===== src/rtl/button_conditioner.sv =====
// -----------------------------------------------------------------------------
// button_conditioner
//
// Purpose:
//    Input-side conditioner for the raw board push-buttons. Each button is
//    synchronised to CLK100MHZ and debounced. The block then produces a clean
//    level, single-cycle press/release pulses and a priority-encoded selection
//    event. The LED blink-speed control logic consumes btn_press / sel_*
//    rather than the raw pins.
//
// Ports:
//    CLK100MHZ    in   1       system clock, 100 MHz
//    ck_rst       in   1       asynchronous reset, active-low
//    btn          in   N_BTN   raw asynchronous buttons, 1 = pressed
//    btn_level    out  N_BTN   debounced button state
//    btn_press    out  N_BTN   1-cycle pulse per accepted 0->1 (and per auto-repeat)
//    btn_release  out  N_BTN   1-cycle pulse per accepted 1->0
//    sel_valid    out  1       1-cycle pulse, some btn_press bit was set last cycle
//    sel_idx      out  2       lowest index among those bits, held between events
//
// Configuration macro:
//    BTN_AUTOREPEAT_EN  when defined, a held button re-fires btn_press after
//                       REPEAT_DELAY cycles and then every REPEAT_PERIOD cycles.
//                       When undefined, no repeat logic exists and each accepted
//                       press gives exactly one btn_press pulse.
// -----------------------------------------------------------------------------
module button_conditioner #(
   parameter int N_BTN           = 4,
   parameter int DEBOUNCE_CYCLES = 1000000,
   parameter int REPEAT_DELAY    = 50000000,
   parameter int REPEAT_PERIOD   = 10000000
) (
   input  logic             CLK100MHZ,
   input  logic             ck_rst,
   input  logic [N_BTN-1:0] btn,
   output logic [N_BTN-1:0] btn_level,
   output logic [N_BTN-1:0] btn_press,
   output logic [N_BTN-1:0] btn_release,
   output logic             sel_valid,
   output logic [1:0]       sel_idx
);

   localparam int            CW      = (DEBOUNCE_CYCLES > 1) ? $clog2(DEBOUNCE_CYCLES) : 1;
   localparam logic [CW-1:0] DB_LAST = CW'(DEBOUNCE_CYCLES - 1);

`ifdef BTN_AUTOREPEAT_EN
   localparam int            REP_MAX = (REPEAT_DELAY > REPEAT_PERIOD) ? REPEAT_DELAY : REPEAT_PERIOD;
   localparam int            RW      = $clog2(REP_MAX + 1);
   localparam logic [RW-1:0] REP_DLY = RW'(REPEAT_DELAY);
   localparam logic [RW-1:0] REP_PER = RW'(REPEAT_PERIOD);
`else
   // The repeat parameters are kept in the parameter list so both builds
   // share one interface; they are only referenced here.
   if (REPEAT_DELAY < 0 || REPEAT_PERIOD < 1) begin : g_repeat_params_ignored
   end
`endif

   genvar gi;
   generate
      for (gi = 0; gi < N_BTN; gi++) begin : g_btn
         logic          s1_reg;
         logic          s2_reg;
         logic [CW-1:0] cnt_reg;
         logic          level_reg;
         logic          press_reg;
         logic          release_reg;
         logic          accept;
         logic          rep_fire;

         // The new synchronised level has been stable long enough. It is taken
         // on this edge.
         assign accept = (s2_reg != level_reg) && (cnt_reg == DB_LAST);

         always_ff @(posedge CLK100MHZ or negedge ck_rst) begin
            if (!ck_rst) begin
               s1_reg      <= 1'b0;
               s2_reg      <= 1'b0;
               cnt_reg     <= '0;
               level_reg   <= 1'b0;
               press_reg   <= 1'b0;
               release_reg <= 1'b0;
            end else begin
               s1_reg <= btn[gi];
               s2_reg <= s1_reg;

               // A glitch back to the accepted level wipes any partial count.
               if (s2_reg == level_reg || accept)
                  cnt_reg <= '0;
               else
                  cnt_reg <= cnt_reg + 1'b1;

               if (accept)
                  level_reg <= s2_reg;

               // The pulses are registered on the same edge as level_reg. This way
               // they line up with the first cycle that shows the new level.
               press_reg   <= (accept & s2_reg) | rep_fire;
               release_reg <= accept & ~s2_reg;
            end
         end

`ifdef BTN_AUTOREPEAT_EN
         logic [RW-1:0] rep_cnt_reg;
         logic          rep_first_reg;

         // rep_cnt_reg holds the number of edges since the last press/repeat
         // pulse. It fires on REPEAT_DELAY for the first repeat and on
         // REPEAT_PERIOD afterwards. The edge that accepts a release never fires.
         assign rep_fire = level_reg && !accept &&
                           (rep_cnt_reg == (rep_first_reg ? REP_DLY : REP_PER));

         always_ff @(posedge CLK100MHZ or negedge ck_rst) begin
            if (!ck_rst) begin
               rep_cnt_reg   <= '0;
               rep_first_reg <= 1'b0;
            end else if (accept && s2_reg) begin
               rep_cnt_reg   <= RW'(1);
               rep_first_reg <= 1'b1;
            end else if (!level_reg || accept) begin
               rep_cnt_reg   <= '0;
               rep_first_reg <= 1'b0;
            end else if (rep_fire) begin
               rep_cnt_reg   <= RW'(1);
               rep_first_reg <= 1'b0;
            end else begin
               rep_cnt_reg   <= rep_cnt_reg + 1'b1;
            end
         end
`else
         assign rep_fire = 1'b0;
`endif

         assign btn_level[gi]   = level_reg;
         assign btn_press[gi]   = press_reg;
         assign btn_release[gi] = release_reg;
      end
   endgenerate

   // Priority encoder: the loop scans downward, so the lowest set bit is the
   // last one written and wins.
   logic [1:0] low_idx;
   always_comb begin
      low_idx = 2'd0;
      for (int i = N_BTN - 1; i >= 0; i--) begin
         if (btn_press[i])
            low_idx = 2'(i);
      end
   end

   logic       sel_valid_reg;
   logic [1:0] sel_idx_reg;

   always_ff @(posedge CLK100MHZ or negedge ck_rst) begin
      if (!ck_rst) begin
         sel_valid_reg <= 1'b0;
         sel_idx_reg   <= 2'd0;
      end else begin
         sel_valid_reg <= |btn_press;
         if (|btn_press)
            sel_idx_reg <= low_idx;
      end
   end

   assign sel_valid = sel_valid_reg;
   assign sel_idx   = sel_idx_reg;

endmodule


===== config.mk =====
export PLATFORM = asap7
export DESIGN_NAME = button_conditioner
export DESIGN_NICKNAME = d
export VERILOG_FILES = /design/src/rtl/button_conditioner.sv
export SDC_FILE = /design/constraint.sdc
export NUM_CORES = 1
export LEC_CHECK = 0
export BUFFER_PORTS_ARGS = -buffer_cell BUFx2_ASAP7_75t_R
export CELL_PAD_IN_SITES_DETAIL_PLACEMENT = 0
export CELL_PAD_IN_SITES_GLOBAL_PLACEMENT = 1
export CORE_ASPECT_RATIO = 1.1
export CORE_MARGIN = 0.5
export CORE_UTILIZATION = 25
export CORNER = BC
export DETAILED_ROUTE_END_ITERATION = 10
export PLACE_DENSITY = 0.48
export SETUP_SLACK_MARGIN = 5.0
export SYNTH_ARGS = -nofsm -noshare
export SYNTH_HDL_FRONTEND = slang
export SYNTH_SLANG_ARGS = --single-unit

===== constraint.sdc =====
# times in ps, capacitances in fF
create_clock -name CLK100MHZ -period 285 [get_ports CLK100MHZ]
set_input_delay 14.25 -clock CLK100MHZ [delete_from_list [all_inputs] [get_ports CLK100MHZ]]
set_output_delay 14.25 -clock CLK100MHZ [all_outputs]
set_load 1 [all_outputs]

===== asap7_excerpts/config.mk =====
# Excerpt of asap7/config.mk
# The design's config.mk overrides what is set with ?=.
export DONT_USE_CELLS          = *x1p*_ASAP7* *xp*_ASAP7*
export DONT_USE_CELLS          += SDF* ICG*
export IO_PLACER_H             ?= M4
export IO_PLACER_V             ?= M5
export MIN_ROUTING_LAYER       ?= M2
export MIN_CLK_ROUTING_LAYER   ?= M4
export MAX_ROUTING_LAYER       ?= M7

===== asap7_excerpts/tech.lef =====
# Excerpt of asap7/lef/asap7_tech_1x_201209.lef
LAYER M2
  TYPE ROUTING ;
  DIRECTION HORIZONTAL ;
  WIDTH 0.018 ;
  PITCH 0.045 0.036 ;
END M2
LAYER M3
  TYPE ROUTING ;
  DIRECTION VERTICAL ;
  PITCH 0.036 ;
  WIDTH 0.018 ;
END M3
LAYER M4
  TYPE ROUTING ;
  DIRECTION HORIZONTAL ;
  PITCH 0.048 ;
  WIDTH 0.024 ;
END M4
LAYER M5
  TYPE ROUTING ;
  DIRECTION VERTICAL ;
  PITCH 0.048 ;
  WIDTH 0.024 ;
END M5
LAYER M6
  TYPE ROUTING ;
  DIRECTION HORIZONTAL ;
  PITCH 0.064 ;
  WIDTH 0.032 ;
END M6
LAYER M7
  TYPE ROUTING ;
  DIRECTION VERTICAL ;
  PITCH 0.064 ;
  WIDTH 0.032 ;
  TYPE ROUTING ;
  DIRECTION VERTICAL ;
END M7
# Excerpt of asap7/lef/asap7sc7p5t_28_R_1x_220121a.lef
SITE asap7sc7p5t
  CLASS CORE ;
  SIZE 0.054 BY 0.270 ;
END asap7sc7p5t

===== asap7_excerpts/setRC.tcl =====
# Excerpt of asap7/setRC.tcl
# Resistance in kohm and capacitance in fF, per um of wire. Final timing uses extracted values instead.
set_layer_rc -layer M2 -resistance 4.62311E-02 -capacitance 1.84542E-01
set_layer_rc -layer M3 -resistance 3.63251E-02 -capacitance 1.53955E-01
set_layer_rc -layer M4 -resistance 2.03083E-02 -capacitance 1.89434E-01
set_layer_rc -layer M5 -resistance 1.93005E-02 -capacitance 1.71593E-01
set_layer_rc -layer M6 -resistance 1.18619E-02 -capacitance 1.76146E-01
set_layer_rc -layer M7 -resistance 1.25311E-02 -capacitance 1.47030E-01
set_wire_rc -signal -resistance 3.23151E-02 -capacitance 1.73323E-01
set_wire_rc -clock -resistance 5.13971E-02 -capacitance 1.44549E-01

===== asap7_excerpts/cells.lib =====
/* Parts of the Liberty data used for synthesis and timing (excerpt, values as in the source). It
   holds, for a selection of cell families, the type with the most total area after synthesis (run
   1). It also covers part of the worst setup path after synthesis (run 1). Delay tables are given
   for some arcs of that path, cut to the rows and columns near its slews and loads. Of an arc's
   conditions, only those that set its delay on the path are kept. Further tables are examples, with
   their first few index points only. Units and nominal conditions, the same in each file, are given
   once. Everything else is left out. */
/* asap7/lib/NLDM/asap7sc7p5t_INVBUF_RVT_FF_nldm_220122.lib.gz */
library (asap7sc7p5t_INVBUF_RVT_FF_nldm_211120) {
  delay_model : table_lookup;
  capacitive_load_unit (1,ff);
  leakage_power_unit : "1pW";
  time_unit : "1ps";
  voltage_unit : "1V";
  nom_temperature : 0;
  nom_voltage : 0.77;
  operating_conditions (PVT_0P77V_0C) {
    process : 1;
    temperature : 0;
    voltage : 0.77;
  }
  lu_table_template (delay_template_7x7_x1) {
    variable_1 : input_net_transition;
    variable_2 : total_output_net_capacitance;
  }
  cell (BUFx3_ASAP7_75t_R) {
    area : 0.08748;
    pin (Y) {
      direction : output;
      function : "A";
      max_capacitance : 92.16;
      timing () {
        related_pin : "A";
        timing_sense : positive_unate;
        timing_type : combinational;
        cell_fall (delay_template_7x7_x1) {
          index_1 ("10, 20");
          index_2 ("5.76, 11.52");
          values ( \
            "18.1104, 22.91", \
            "21.196, 26.0084" \
          );
        }
      }
    }
    pin (A) {
      direction : input;
      capacitance : 0.693513;
      rise_capacitance : 0.693366;
      fall_capacitance : 0.693513;
    }
  }
  cell (BUFx4f_ASAP7_75t_R) {
    area : 0.11664;
    pin (Y) {
      direction : output;
      function : "A";
      max_capacitance : 184.32;
      timing () {
        related_pin : "A";
        timing_sense : positive_unate;
        timing_type : combinational;
        cell_fall (delay_template_7x7_x1) {
          index_1 ("10, 20, 40");
          index_2 ("2.88, 5.76, 11.52");
          values ( \
            "14.5053, 16.6978, 20.4654", \
            "17.5658, 19.7144, 23.497", \
            "22.1217, 24.4244, 28.3201" \
          );
        }
      }
    }
    pin (A) {
      direction : input;
      capacitance : 1.08995;
      rise_capacitance : 1.08995;
      fall_capacitance : 1.08939;
    }
  }
}
/* asap7/lib/NLDM/asap7sc7p5t_OA_RVT_FF_nldm_211120.lib.gz */
library (asap7sc7p5t_OA_RVT_FF_nldm_211120) {
  lu_table_template (delay_template_7x7_x1) {
    variable_1 : input_net_transition;
    variable_2 : total_output_net_capacitance;
  }
  cell (OA211x2_ASAP7_75t_R) {
    area : 0.11664;
    pin (Y) {
      direction : output;
      function : "(A1 * B * C) + (A2 * B * C)";
      max_capacitance : 92.16;
      timing () {
        related_pin : "B";
        timing_sense : positive_unate;
        timing_type : combinational;
        when : "(A1 * !A2 * C)";
        cell_rise (delay_template_7x7_x1) {
          index_1 ("5, 10, 20, 40");
          index_2 ("1.44, 2.88");
          values ( \
            "19.9853, 22.859", \
            "21.0047, 23.8775", \
            "23.1398, 26.0131", \
            "26.4805, 29.3783" \
          );
        }
      }
    }
    pin (A1) {
      direction : input;
      capacitance : 0.541166;
      rise_capacitance : 0.536639;
      fall_capacitance : 0.541166;
    }
    pin (A2) {
      direction : input;
      capacitance : 0.570419;
      rise_capacitance : 0.570067;
      fall_capacitance : 0.570419;
    }
    pin (B) {
      direction : input;
      capacitance : 0.437017;
      rise_capacitance : 0.437017;
      fall_capacitance : 0.430291;
    }
    pin (C) {
      direction : input;
      capacitance : 0.447261;
      rise_capacitance : 0.447261;
      fall_capacitance : 0.439142;
    }
  }
  cell (OAI21x1_ASAP7_75t_R) {
    area : 0.11664;
    leakage_power () {
      value : 91.5746;
    }
    pin (Y) {
      direction : output;
      function : "(!A1 * !A2) + (!B)";
      max_capacitance : 46.08;
      timing () {
        related_pin : "A2";
        timing_sense : negative_unate;
        timing_type : combinational;
        cell_rise (delay_template_7x7_x1) {
          index_1 ("10, 20");
          index_2 ("0.72, 1.44");
          values ( \
            "8.79694, 10.7015", \
            "10.6223, 12.7978" \
          );
        }
      }
    }
    pin (A1) {
      direction : input;
      capacitance : 1.23921;
      rise_capacitance : 1.23921;
      fall_capacitance : 1.22492;
    }
    pin (A2) {
      direction : input;
      capacitance : 1.07892;
      rise_capacitance : 1.07761;
      fall_capacitance : 1.07892;
    }
    pin (B) {
      direction : input;
      capacitance : 1.37889;
      rise_capacitance : 1.37827;
      fall_capacitance : 1.37889;
    }
  }
}
/* asap7/lib/NLDM/asap7sc7p5t_SIMPLE_RVT_FF_nldm_211120.lib.gz */
library (asap7sc7p5t_SIMPLE_RVT_FF_nldm_250407) {
  lu_table_template (delay_template_7x7) {
    variable_1 : input_net_transition;
    variable_2 : total_output_net_capacitance;
  }
  cell (AND3x1_ASAP7_75t_R) {
    area : 0.08748;
    cell_leakage_power : 64.4823;
    leakage_power () {
      value : 64.4823;
    }
    pin (Y) {
      direction : output;
      function : "(A * B * C)";
      max_capacitance : 46.08;
    }
    pin (A) {
      direction : input;
      capacitance : 0.653322;
      rise_capacitance : 0.652422;
      fall_capacitance : 0.653322;
    }
    pin (B) {
      direction : input;
      capacitance : 0.612447;
      rise_capacitance : 0.612447;
      fall_capacitance : 0.601276;
    }
    pin (C) {
      direction : input;
      capacitance : 0.645417;
      rise_capacitance : 0.645417;
      fall_capacitance : 0.633478;
    }
  }
  cell (NAND2x1_ASAP7_75t_R) {
    area : 0.08748;
    cell_leakage_power : 73.0228;
    leakage_power () {
      value : 73.0228;
    }
    pin (Y) {
      direction : output;
      function : "(!A) + (!B)";
      max_capacitance : 46.08;
    }
    pin (A) {
      direction : input;
      capacitance : 1.07898;
      rise_capacitance : 1.07898;
      fall_capacitance : 1.04531;
    }
    pin (B) {
      direction : input;
      capacitance : 1.08055;
      rise_capacitance : 1.07894;
      fall_capacitance : 1.08055;
    }
  }
  cell (OR3x1_ASAP7_75t_R) {
    area : 0.08748;
    cell_leakage_power : 72.8067;
    leakage_power () {
      value : 72.8067;
    }
    pin (Y) {
      direction : output;
      function : "(A) + (B) + (C)";
      max_capacitance : 46.08;
    }
    pin (A) {
      direction : input;
      capacitance : 0.653695;
      rise_capacitance : 0.653695;
      fall_capacitance : 0.652467;
    }
    pin (B) {
      direction : input;
      capacitance : 0.613187;
      rise_capacitance : 0.60146;
      fall_capacitance : 0.613187;
    }
    pin (C) {
      direction : input;
      capacitance : 0.646268;
      rise_capacitance : 0.633163;
      fall_capacitance : 0.646268;
    }
  }
  cell (OR4x1_ASAP7_75t_R) {
    area : 0.10206;
    pin (Y) {
      direction : output;
      function : "(A) + (B) + (C) + (D)";
      max_capacitance : 46.08;
      timing () {
        related_pin : "B";
        timing_sense : positive_unate;
        timing_type : combinational;
        cell_fall (delay_template_7x7) {
          index_1 ("10, 20");
          index_2 ("2.88, 5.76");
          values ( \
            "32.2623, 40.1823", \
            "34.3977, 42.3257" \
          );
        }
      }
    }
    pin (A) {
      direction : input;
      capacitance : 0.65693;
      rise_capacitance : 0.65693;
      fall_capacitance : 0.65538;
    }
    pin (B) {
      direction : input;
      capacitance : 0.613645;
      rise_capacitance : 0.602144;
      fall_capacitance : 0.613645;
    }
    pin (C) {
      direction : input;
      capacitance : 0.612334;
      rise_capacitance : 0.599666;
      fall_capacitance : 0.612334;
    }
    pin (D) {
      direction : input;
      capacitance : 0.630443;
      rise_capacitance : 0.61667;
      fall_capacitance : 0.630443;
    }
  }
  cell (OR5x1_ASAP7_75t_R) {
    area : 0.11664;
    pin (Y) {
      direction : output;
      function : "(A) + (B) + (C) + (D) + (E)";
      max_capacitance : 46.08;
      timing () {
        related_pin : "C";
        timing_sense : positive_unate;
        timing_type : combinational;
        cell_fall (delay_template_7x7) {
          index_1 ("10, 20, 40");
          index_2 ("0.72, 1.44");
          values ( \
            "30.6795, 33.8577", \
            "32.4741, 35.6496", \
            "35.7405, 38.9704" \
          );
        }
      }
    }
    pin (A) {
      direction : input;
      capacitance : 0.56734;
      rise_capacitance : 0.56734;
      fall_capacitance : 0.565436;
    }
    pin (B) {
      direction : input;
      capacitance : 0.522478;
      rise_capacitance : 0.511084;
      fall_capacitance : 0.522478;
    }
    pin (C) {
      direction : input;
      capacitance : 0.520474;
      rise_capacitance : 0.508527;
      fall_capacitance : 0.520474;
    }
    pin (D) {
      direction : input;
      capacitance : 0.52088;
      rise_capacitance : 0.508005;
      fall_capacitance : 0.52088;
    }
    pin (E) {
      direction : input;
      capacitance : 0.561649;
      rise_capacitance : 0.547954;
      fall_capacitance : 0.561649;
    }
  }
}
/* asap7/lib/NLDM/asap7sc7p5t_SEQ_RVT_FF_nldm_220123.lib */
library (asap7sc7p5t_SEQ_RVT_FF_nldm_220123) {
  lu_table_template (delay_template_7x7) {
    variable_1 : input_net_transition;
    variable_2 : total_output_net_capacitance;
  }
  power_lut_template (passive_power_template_7x1) {
    variable_1 : input_transition_time;
  }
  cell (DFFASRHQNx1_ASAP7_75t_R) {
    area : 0.37908;
    leakage_power () {
      value : 190.671;
    }
    pin (QN) {
      direction : output;
      function : "IQN";
      max_capacitance : 46.08;
      timing () {
        related_pin : "CLK";
        timing_sense : non_unate;
        timing_type : rising_edge;
        cell_fall (delay_template_7x7) {
          index_1 ("5, 10");
          index_2 ("1.44, 2.88, 5.76, 11.52");
          values ( \
            "40.4407, 46.7566, 56.3899, 71.9257", \
            "41.9779, 48.2945, 57.9249, 73.4601" \
          );
        }
      }
    }
    pin (CLK) {
      direction : input;
      capacitance : 0.503152;
      rise_capacitance : 0.503152;
      fall_capacitance : 0.502958;
      internal_power () {
        when : "(!D * !RESETN * !SETN * !QN)";
        rise_power (passive_power_template_7x1) {
          index_1 ("5, 10, 20");
          values ( \
            "0.3345, 0.32966, 0.324972" \
          );
        }
      }
    }
    pin (D) {
      direction : input;
      capacitance : 0.623429;
      rise_capacitance : 0.623429;
      fall_capacitance : 0.620511;
    }
    pin (RESETN) {
      direction : input;
      capacitance : 0.802909;
      rise_capacitance : 0.802909;
      fall_capacitance : 0.800303;
    }
    pin (SETN) {
      direction : input;
      capacitance : 1.16446;
      rise_capacitance : 1.16211;
      fall_capacitance : 1.16446;
    }
    ff (IQN,IQNN) {
      clear : "!SETN";
      clocked_on : "CLK";
      next_state : "!D";
      preset : "!RESETN";
    }
  }
}

==> Word-level counts from Yosys, hierarchy flattened <==
Cells that the tools add are included.
{ "word_totals": {"register_bits": 103, "latchBits": 0, "ramBits": 0, "mem_bits_ro": 0, "input_bits": 6, "out_inout_bits": 15, "elab_cells": 71, "n_memories": 0} }
{ "classes": {"n_addsub": 4, "mul": 0, "div": 0, "n_lt_le_gt_ge": 0, "n_eq_ne": 12, "shift": 0, "mux": 8, "bitwise_logic": 12, "reduce_logical": 9} }
{ "ops": {"columns": ["cell", "n"], "rows": [
  ["adder 20 x 1 -> 20 bit (second input constant)", 4],
  ["equality test 20 bit (second input constant)", 4],
  ["two-way mux 20 bit", 4],
  ["AND 1 bit", 8],
  ["two-way mux 2 bit", 4],
  ["equality test 1 bit", 4],
  ["logical AND 1 bit", 4],
  ["logical OR 1 bit", 4],
  ["!= test 1 bit", 4],
  ["NOT 1 bit", 4],
  ["OR reduction 4 bit", 1]
]} }

==> Logic depth before layout (Yosys ltp) <==
Gate-level depths: netlist (run 1).
{ "logic_depth": {"depth_word": 4, "mapped_depth": 6, "depth_no_buf": 4} }

==> Worst setup path before layout (run 1) <==
OpenSTA, ideal clock, no wires.
{ "synth_timing": {"path_type": "reg-to-reg", "from": "reg g_btn[1].cnt_reg[0]", "to": "reg g_btn[1].cnt_reg[13]", "setup_ps": 14.8, "arrival_ps": 191.6, "required_time_ps": 270.2, "setup_slack_ps": 78.6, "stages_incl_launch_ff": 7, "n_path_buf": 2, "period_less_slack_ps": 206.4, "path_cell_list": "DFFASRHQNx1 -> OR5x1 -> BUFx3 -> OR4x1 -> BUFx4f -> OAI21x1 -> OA211x2"} }
{ "synth_between": {"elab_chain_cells": 4, "word_cells_on_any_way": 5, "classes_between": "1 x add/sub; 1 x eq/ne; 1 x mux; 2 x reduce/logical"} }
{ "synth_rtl": {"columns": ["element", "line_no", "source"], "rows": [
  ["from (decl)", "63", "logic [CW-1:0] cnt_reg;"],
  ["from (signal assigned)", "90", "cnt_reg <= cnt_reg + 1'b1;"],
  ["branches (longest 3 deep; another with adder 20 x 1 -> 20 bit)", null, null],
  ["two-way mux 20 bit (*)", "87", "if (s2_reg == level_reg || accept)"]
]} }
Mark *: on every way between the ends.
A chain may end at the register's enable or synchronous reset.

==> Worst setup path after layout (run 1) <==
{ "layout_timing": {"from": "reg g_btn[1].cnt_reg[0]", "to": "reg g_btn[1].cnt_reg[12]"} }
The elaborated chain is that of the path after synthesis.

==> The excerpt's cells in the synthesized netlist (run 1) <==
{ "synth_cell_usage": {"columns": ["cell_type", "n", "total_area_um2"], "rows": [
  ["DFFASRHQNx1", 103, 39.045],
  ["OAI21x1", 30, 3.499],
  ["AND3x1", 37, 3.237],
  ["OR3x1", 35, 3.062],
  ["OR4x1", 26, 2.654],
  ["NAND2x1", 28, 2.449],
  ["OA211x2", 19, 2.216],
  ["OR5x1", 10, 1.166],
  ["BUFx3", 8, 0.700],
  ["BUFx4f", 1, 0.117],
  ["other types (20)", 199, 19.304],
  ["total", 496, 77.449]
]} }

==> Worst setup path after synthesis (run 1), arc by arc <==
OpenSTA, ideal clock, no wires.
{ "synth_launch": {"path_type": "reg-to-reg", "launch_clock_arrival_ps": 0.0} }
{ "synth_path_arcs": {"columns": ["cell_type", "pins", "edges", "input_slew_ps", "fanout", "load_cap_fF", "arc_delay_ps", "out_arrival_ps"], "rows": [
  ["DFFASRHQNx1", "CLK->QN", "rise->fall", 0.0, 5, 3.88, 48.5, 48.5],
  ["OR5x1", "C->Y", "fall->fall", 31.6, 1, 0.69, 34.2, 82.8],
  ["BUFx3", "A->Y", "fall->fall", 11.4, 10, 6.50, 19.2, 102.0],
  ["OR4x1", "B->Y", "fall->fall", 14.0, 4, 4.46, 37.5, 139.4],
  ["BUFx4f", "A->Y", "fall->fall", 28.3, 10, 8.06, 23.2, 162.6],
  ["OAI21x1", "A2->Y", "fall->rise", 13.9, 1, 0.44, 8.7, 171.3],
  ["OA211x2", "B->Y", "rise->rise", 14.2, 1, 0.62, 20.3, 191.6]
]} }
{ "synth_path_end": {"arrival_ps": 191.6, "required_time_ps": 270.2, "setup_slack_ps": 78.6} }

==> results.json, run 1 <==
{
  "yosysWarnings": 1,
  "rows": 68,
  "grt.overflow.total": 0,
  "post_dp_cell_area_um2": 84.7,
  "grt_pass1_wl_um": 2250,
  "cpMaxStageDelayCell": "OR4x1",
  "root_buffer": "BUFx4",
  "critPathMaxFanout": 13,
  "grt_pass1_vias": 4669,
  "critPathBufInv": 0,
  "dr.first_iter.drc_count": 119,
  "start_kind": "register",
  "drt-pass1-iter-count": 4,
  "syn_avg_cell_area_um2": 0.156,
  "area_growth_pct": 13.5,
  "die-area_um2": 346,
  "timing.critical_path.to": "g_btn[1].cnt_reg[12]$_DFF_PN0_",
  "io_pins": 21,
  "routed_wirelength_um": 1370,
  "status": "completed",
  "grtUsageTotal": 0.0498,
  "syn_inst": 496,
  "hold_viol_final": 0,
  "crit_cells": 4,
  "stdcell_area_um2": 87.9,
  "finalSetupTns_ps": 0,
  "antennaDiodeCount": 0,
  "synth_area_um2": 77.4,
  "vias": 4930,
  "slowest_delay_ps": 64,
  "skew_ps": 3.88,
  "fmax_mhz": 4160,
  "timing.final.crit_share": 0.843,
  "worstSetupPathType": "reg2reg",
  "die_h_um": 19.5,
  "relSlewSlack": 0.648,
  "slew_viol_final": 0,
  "r2r-end": "g_btn[1].cnt_reg[12]$_DFF_PN0_",
  "ys_types": 30,
  "cp-end-kind": "register",
  "min_path_type": "in2async",
  "dp_hpwl_um": 931,
  "placedCellCount": 721,
  "cts_buffers": 9,
  "clk_path_buf_depth": 2,
  "whs_ps": 1.60,
  "setup_viol": 0,
  "cts_tree": "done",
  "arrival_ps": 279,
  "htreeDepth": 3,
  "finalWeightedCongestion": 0.533,
  "reg2reg_depth": 4,
  "async_flop_share": 1.00,
  "crit_path_cell_trace": "OR5x1, OR4x1, XNOR2x2, AND2x2",
  "max-cap-violations": 0,
  "min_period_ps": 240,
  "leakage_nw": 35.6,
  "io_buffer_count": 20,
  "vias_per_cell": 6.52,
  "drcViolationCount": 0,
  "power.total_uw": 687,
  "tightestPinTransition_ps": 113,
  "die_width_um": 17.8,
  "largest_reg_flops": 80,
  "cp_top_family": "simple AND/OR/NAND/NOR gates",
  "yosys_most_used_dff": "DFFASRHQNx1",
  "ys_seq_area_frac": 0.504,
  "ant_nets": 0,
  "cts.clk_slew.worst_paths_ps": 24,
  "r2r-start": "g_btn[1].cnt_reg[0]$_DFF_PN0_",
  "worstPathRequired_ps": 324,
  "regToRegSetupSlack_ps": 45,
  "critPathLaunch": "g_btn[1].cnt_reg[0]$_DFF_PN0_",
  "irDropWorstVdd_mv": 2.00,
  "p_per_area_nw_per_um2": 7820,
  "final_cells": 756,
  "clk_latency_ps": 51,
  "final_layout_size_suffix_gt1_frac": 0.227,
  "synth-seq-cells": 103,
  "rsz0062_at_grt": "no",
  "cts_setup_buffers": 0,
  "nNetsFinal": 621,
  "detail_route.wl_per_cell_um": 1.82,
  "grt_max_degree": 45,
  "fp.coreArea_um2": 307,
  "fin_util": 0.286,
  "fin_ws_ps": 44.6,
  "cts_sinks": 103,
  "start_util": 0.252,
  "pre_cts_slack_ps": 51.1
}
==> cells in the mapped netlist, types with 10 or more instances <==
cell | number | share of area
OAI21x1 | 30 | 0.045
DFFASRHQNx1 | 103 | 0.50
OA211x2 | 19 | 0.029
OR3x1 | 35 | 0.040
NOR2x1 | 12 | 0.014
NAND2x1 | 28 | 0.032
AND3x1 | 37 | 0.042
AND2x2 | 14 | 0.016
OR5x1 | 10 | 0.015
OR2x2 | 19 | 0.021
AND4x1 | 15 | 0.020
INVx1 | 52 | 0.029
OR4x1 | 26 | 0.034
BUFx2 | 24 | 0.023
==> report_power, final <==
part / leakage [nW] / total (mW) / switching [mW] / internal (mW)
Clock: 1.20 / 0.303 / 0.208 / 0.0952
Sequential: 10.5 / 0.327 / 0.00914 / 0.318
Combinational: 23.9 / 0.0571 / 0.0375 / 0.0195
==> cell type report <==
class,instances,area (um^2)
repair buffers,41,3.08
well taps,136,3.97
inverters,52,2.27
tie cells,103,4.51
clock inverters,7,0.875
multi-input cells,305,33.2
flip-flops and latches,103,39.0
clock buffers,9,0.919
fillers,1402,219
==> kinds of logic after synthesis <==
family                 after synthesis  synth area share
XOR/XNOR                            15            0.0311
buffers and inverters               87            0.0663
AO/OA/AOI/OAI                       73             0.126
other                                1          0.000565
AND/OR/NAND/NOR                    217             0.272
flip-flops                         103             0.504
==> layer usage <==
layer,global-route usage,vias up,wire length [um]
M1,-,1862,-
M2,0.115,2877,577
M3,0.102,168,704
M4,0.0124,23,66
M5,0.0140,0,25
M6,0,0,0
M7,0,-,0
==> tightest hold or removal path: cells and delay by family <==
family / cells / cell delay, ps
buffers and inverters: 4 / 62
==> how the worst min path moves through the flow <==
stage / depth (start not counted) / end / from / slack (ps)
2_1_floorplan: 0 / g_btn[0].cnt_reg[0]$_DFF_PN0_ / ck_rst / -3
3_3_place_gp: 1 / g_btn[1].s1_reg$_DFF_PN0_ / btn[1] / 16
3_5_place_dp: 1 / g_btn[1].s1_reg$_DFF_PN0_ / btn[1] / 15
4_1_cts: 5 / g_btn[2].s1_reg$_DFF_PN0_ / btn[2] / 3
5_1_grt: 5 / g_btn[2].s1_reg$_DFF_PN0_ / btn[2] / 3
6_report: 4 / g_btn[0].cnt_reg[13]$_DFF_PN0_ / ck_rst / 2
==> cell usage in the layout (no fill, tap or decap), types with 2 or more instances in the layout <==
master       synthesis  layout
AO21x1               2       2
OR5x1               10      10
INVx1               52      52
OR2x2               19      19
INVx4                0       2
INVx5                0       3
NOR2x1              12      12
NAND2x1             28      28
DFFASRHQNx1        103     103
AND2x2              14      14
AOI21x1              3       3
AO31x2               4       4
NOR3x1               9       9
XNOR2x2              6       6
AOI211x1             3       3
TIEHIx1              1     103
AND4x1              15      15
OR4x1               26      26
OA31x2               7       7
BUFx4                0       9
AND5x1               7       7
OR3x1               35      35
NAND3x1              4       4
BUFx2               24      39
OAI21x1             30      30
OA21x2               5       5
XOR2x2               9       9
AND3x1              37      37
OA211x2             19      19
==> repair_timing <==
| item | in CTS | in global routing |
|---|---|---|
| endpoints found under the setup margin | 0 | 0 |
| hold buffers | 19 | 0 |
| resized for setup | 0 | 0 |
| hold endpoints to repair | 36 | 0 |
No activity file was read; power rests on OpenSTA's default activity.
==> inputs of run 2 (changes only) <==
--- a/config.mk
+++ b/config.mk
@@ -13,7 +13,7 @@
 export CORE_UTILIZATION = 25
 export CORNER = BC
 export DETAILED_ROUTE_END_ITERATION = 10
-export PLACE_DENSITY = 0.48
+export PLACE_DENSITY = 0.49
 export SETUP_SLACK_MARGIN = 5.0
 export SYNTH_ARGS = -nofsm -noshare
 export SYNTH_HDL_FRONTEND = slang
==> constraint.sdc (replaced) <==
# times in ps, capacitances in fF
create_clock -name CLK100MHZ -period 212 [get_ports CLK100MHZ]
set_input_delay 10.6 -clock CLK100MHZ [delete_from_list [all_inputs] [get_ports CLK100MHZ]]
set_output_delay 10.6 -clock CLK100MHZ [all_outputs]
set_load 1 [all_outputs]
==> run 2 against run 1 <==
- cell area rose by 3.3%
- final cell count rose by 4.1%
- critical path type unchanged
- first-iteration DRC count is 33% higher
- clock power is 38% higher
- sequential power up 33%
- largest cell class unchanged
==> results.json, run 2 (synthesis results as in run 1) <==
{
  "slew_viol_final": 0,
  "grt_pass1_wl_um": 2290,
  "grtUsageTotal": 0.0507,
  "cts_sinks": 103,
  "htreeDepth": 3,
  "finalWeightedCongestion": 0.525,
  "max-cap-violations": 0,
  "grt_pass1_vias": 4652,
  "cp-end-kind": "register",
  "nNetsFinal": 652,
  "die-area_um2": 346,
  "start_kind": "register",
  "io_buffer_count": 20,
  "timing.final.crit_share": 0.951,
  "hold_viol_final": 0,
  "fillers": 1420,
  "io_pins": 21,
  "drt-pass1-iter-count": 4,
  "critPathMaxFanout": 9,
  "fmax_mhz": 4960,
  "fp.coreArea_um2": 307,
  "cts_setup_buffers": 0,
  "grt_max_degree": 54,
  "whs_path_depth": 5,
  "rows": 68,
  "worstPathRequired_ps": 251,
  "die_h_um": 19.5,
  "cts.clk_slew.worst_paths_ps": 23,
  "regToRegSetupSlack_ps": 10,
  "cts_buffers": 9,
  "vias_per_cell": 6.55,
  "critPathLaunch": "g_btn[3].cnt_reg[3]$_DFF_PN0_",
  "r2r-end": "g_btn[3].cnt_reg[13]$_DFF_PN0_",
  "relSlewSlack": 0.689,
  "p_per_area_nw_per_um2": 10400,
  "dp_hpwl_um": 978,
  "tightestPinTransition_ps": 99.7,
  "dr.first_iter.drc_count": 158,
  "reg2reg_depth": 4,
  "die_width_um": 17.8,
  "routed_wirelength_um": 1420,
  "pre_cts_slack_ps": 8.88,
  "status": "completed",
  "r2r-start": "g_btn[3].cnt_reg[3]$_DFF_PN0_",
  "final_cells": 787,
  "grt.overflow.total": 0,
  "worstSetupPathType": "reg2reg",
  "rsz0062_at_grt": "no",
  "layout_common_cells": "DFFASRHQNx1, TIEHIx1, INVx1, BUFx2, AND3x1",
  "final_layout_size_suffix_gt1_frac": 0.267,
  "skew_ps": 4.42,
  "fin_util": 0.295,
  "setup_viol": 0,
  "clk_path_buf_depth": 2,
  "placedCellCount": 750,
  "arrival_ps": 241,
  "detail_route.wl_per_cell_um": 1.80,
  "holdCritStartpoint": "btn[3]",
  "min_path_type": "in2reg",
  "start_util": 0.252,
  "leakage_nw": 39.7,
  "drcViolationCount": 0,
  "min_period_ps": 202,
  "finalSetupTns_ps": 0,
  "vias": 5156,
  "cts_tree": "done",
  "whs_endpoint": "g_btn[3].s1_reg$_DFF_PN0_",
  "area_growth_pct": 17.2,
  "root_buffer": "BUFx4",
  "fin_ws_ps": 10.5,
  "largest_reg_flops": 80,
  "clk_latency_ps": 51,
  "power.total_uw": 945,
  "irDropWorstVdd_mv": 2.09,
  "ant_nets": 0,
  "antennaDiodeCount": 0
}
-- run 2: worst max-delay path by stage --
stage	endpoint	slack, ps	cells after the start
after floorplan	g_btn[1].cnt_reg[13]$_DFF_PN0_	6	6
after global placement	g_btn[1].cnt_reg[18]$_DFF_PN0_	10	4
after detailed placement	g_btn[1].cnt_reg[18]$_DFF_PN0_	9	4
after CTS	g_btn[1].cnt_reg[18]$_DFF_PN0_	7	4
after global routing	g_btn[2].cnt_reg[13]$_DFF_PN0_	6	5
final	g_btn[3].cnt_reg[13]$_DFF_PN0_	10	4
-- run 2: layout make-up --
type,count,area (um^2),area share
Tap cell,136,3.97,0.0437
Clock inverter,4,0.350,0.00386
Tie cell,103,4.51,0.0496
Clock buffer,12,1.34,0.0148
Sequential cell,103,39.0,0.430
Timing Repair Buffer,71,5.69,0.0627
Inverter,52,2.27,0.0251
Multi-Input combinational cell,306,33.6,0.370
-- run 2: layer usage --
layer | global-route usage | vias up | part of all wire | wire [um]
M3 | 0.104 | 179 | 0.51 | 723
M4 | 0.0105 | 22 | 0.044 | 63
M1 | - | 1926 | - | -
M2 | 0.117 | 3029 | 0.43 | 604
M6 | 0 | 0 | 0 | 0
M5 | 0.0156 | 0 | 0.020 | 28
M7 | 0 | - | 0 | 0
-- run 2: worst max-delay path: stages (launching register included) --
cell	delay (ps)
DFFASRHQNx1	51
OR5x1	54
OR4x1	41
XOR2x2	28
AND2x2	14
-- run 2: report_power, final --
part,switching (mW),internal (mW),total [mW]
clock,0.255,0.163,0.418
sequential,0.00690,0.428,0.435
combinational,0.0580,0.0351,0.0931
total,0.320,0.626,0.945
-- run 2: what timing repair did --
action / in CTS / in global routing
gates resized for setup: 0 / 2
endpoints found under the hold margin: 28 / 1
hold buffers: 19 / 1
setup endpoints to repair: 0 / 16
-- run 2: through the flow --
| stage | area, um^2 | hold WS (ps) |
|---|---|---|
| final | 90.8 | 3.39 |
| after global routing | 90.8 | 0.818 |
| after CTS | 90.3 | 0.757 |
| after detailed placement | 87.2 | 11.9 |
| after global placement | 87.2 | 11.9 |
| after floorplan | 81.9 | -6.30 |
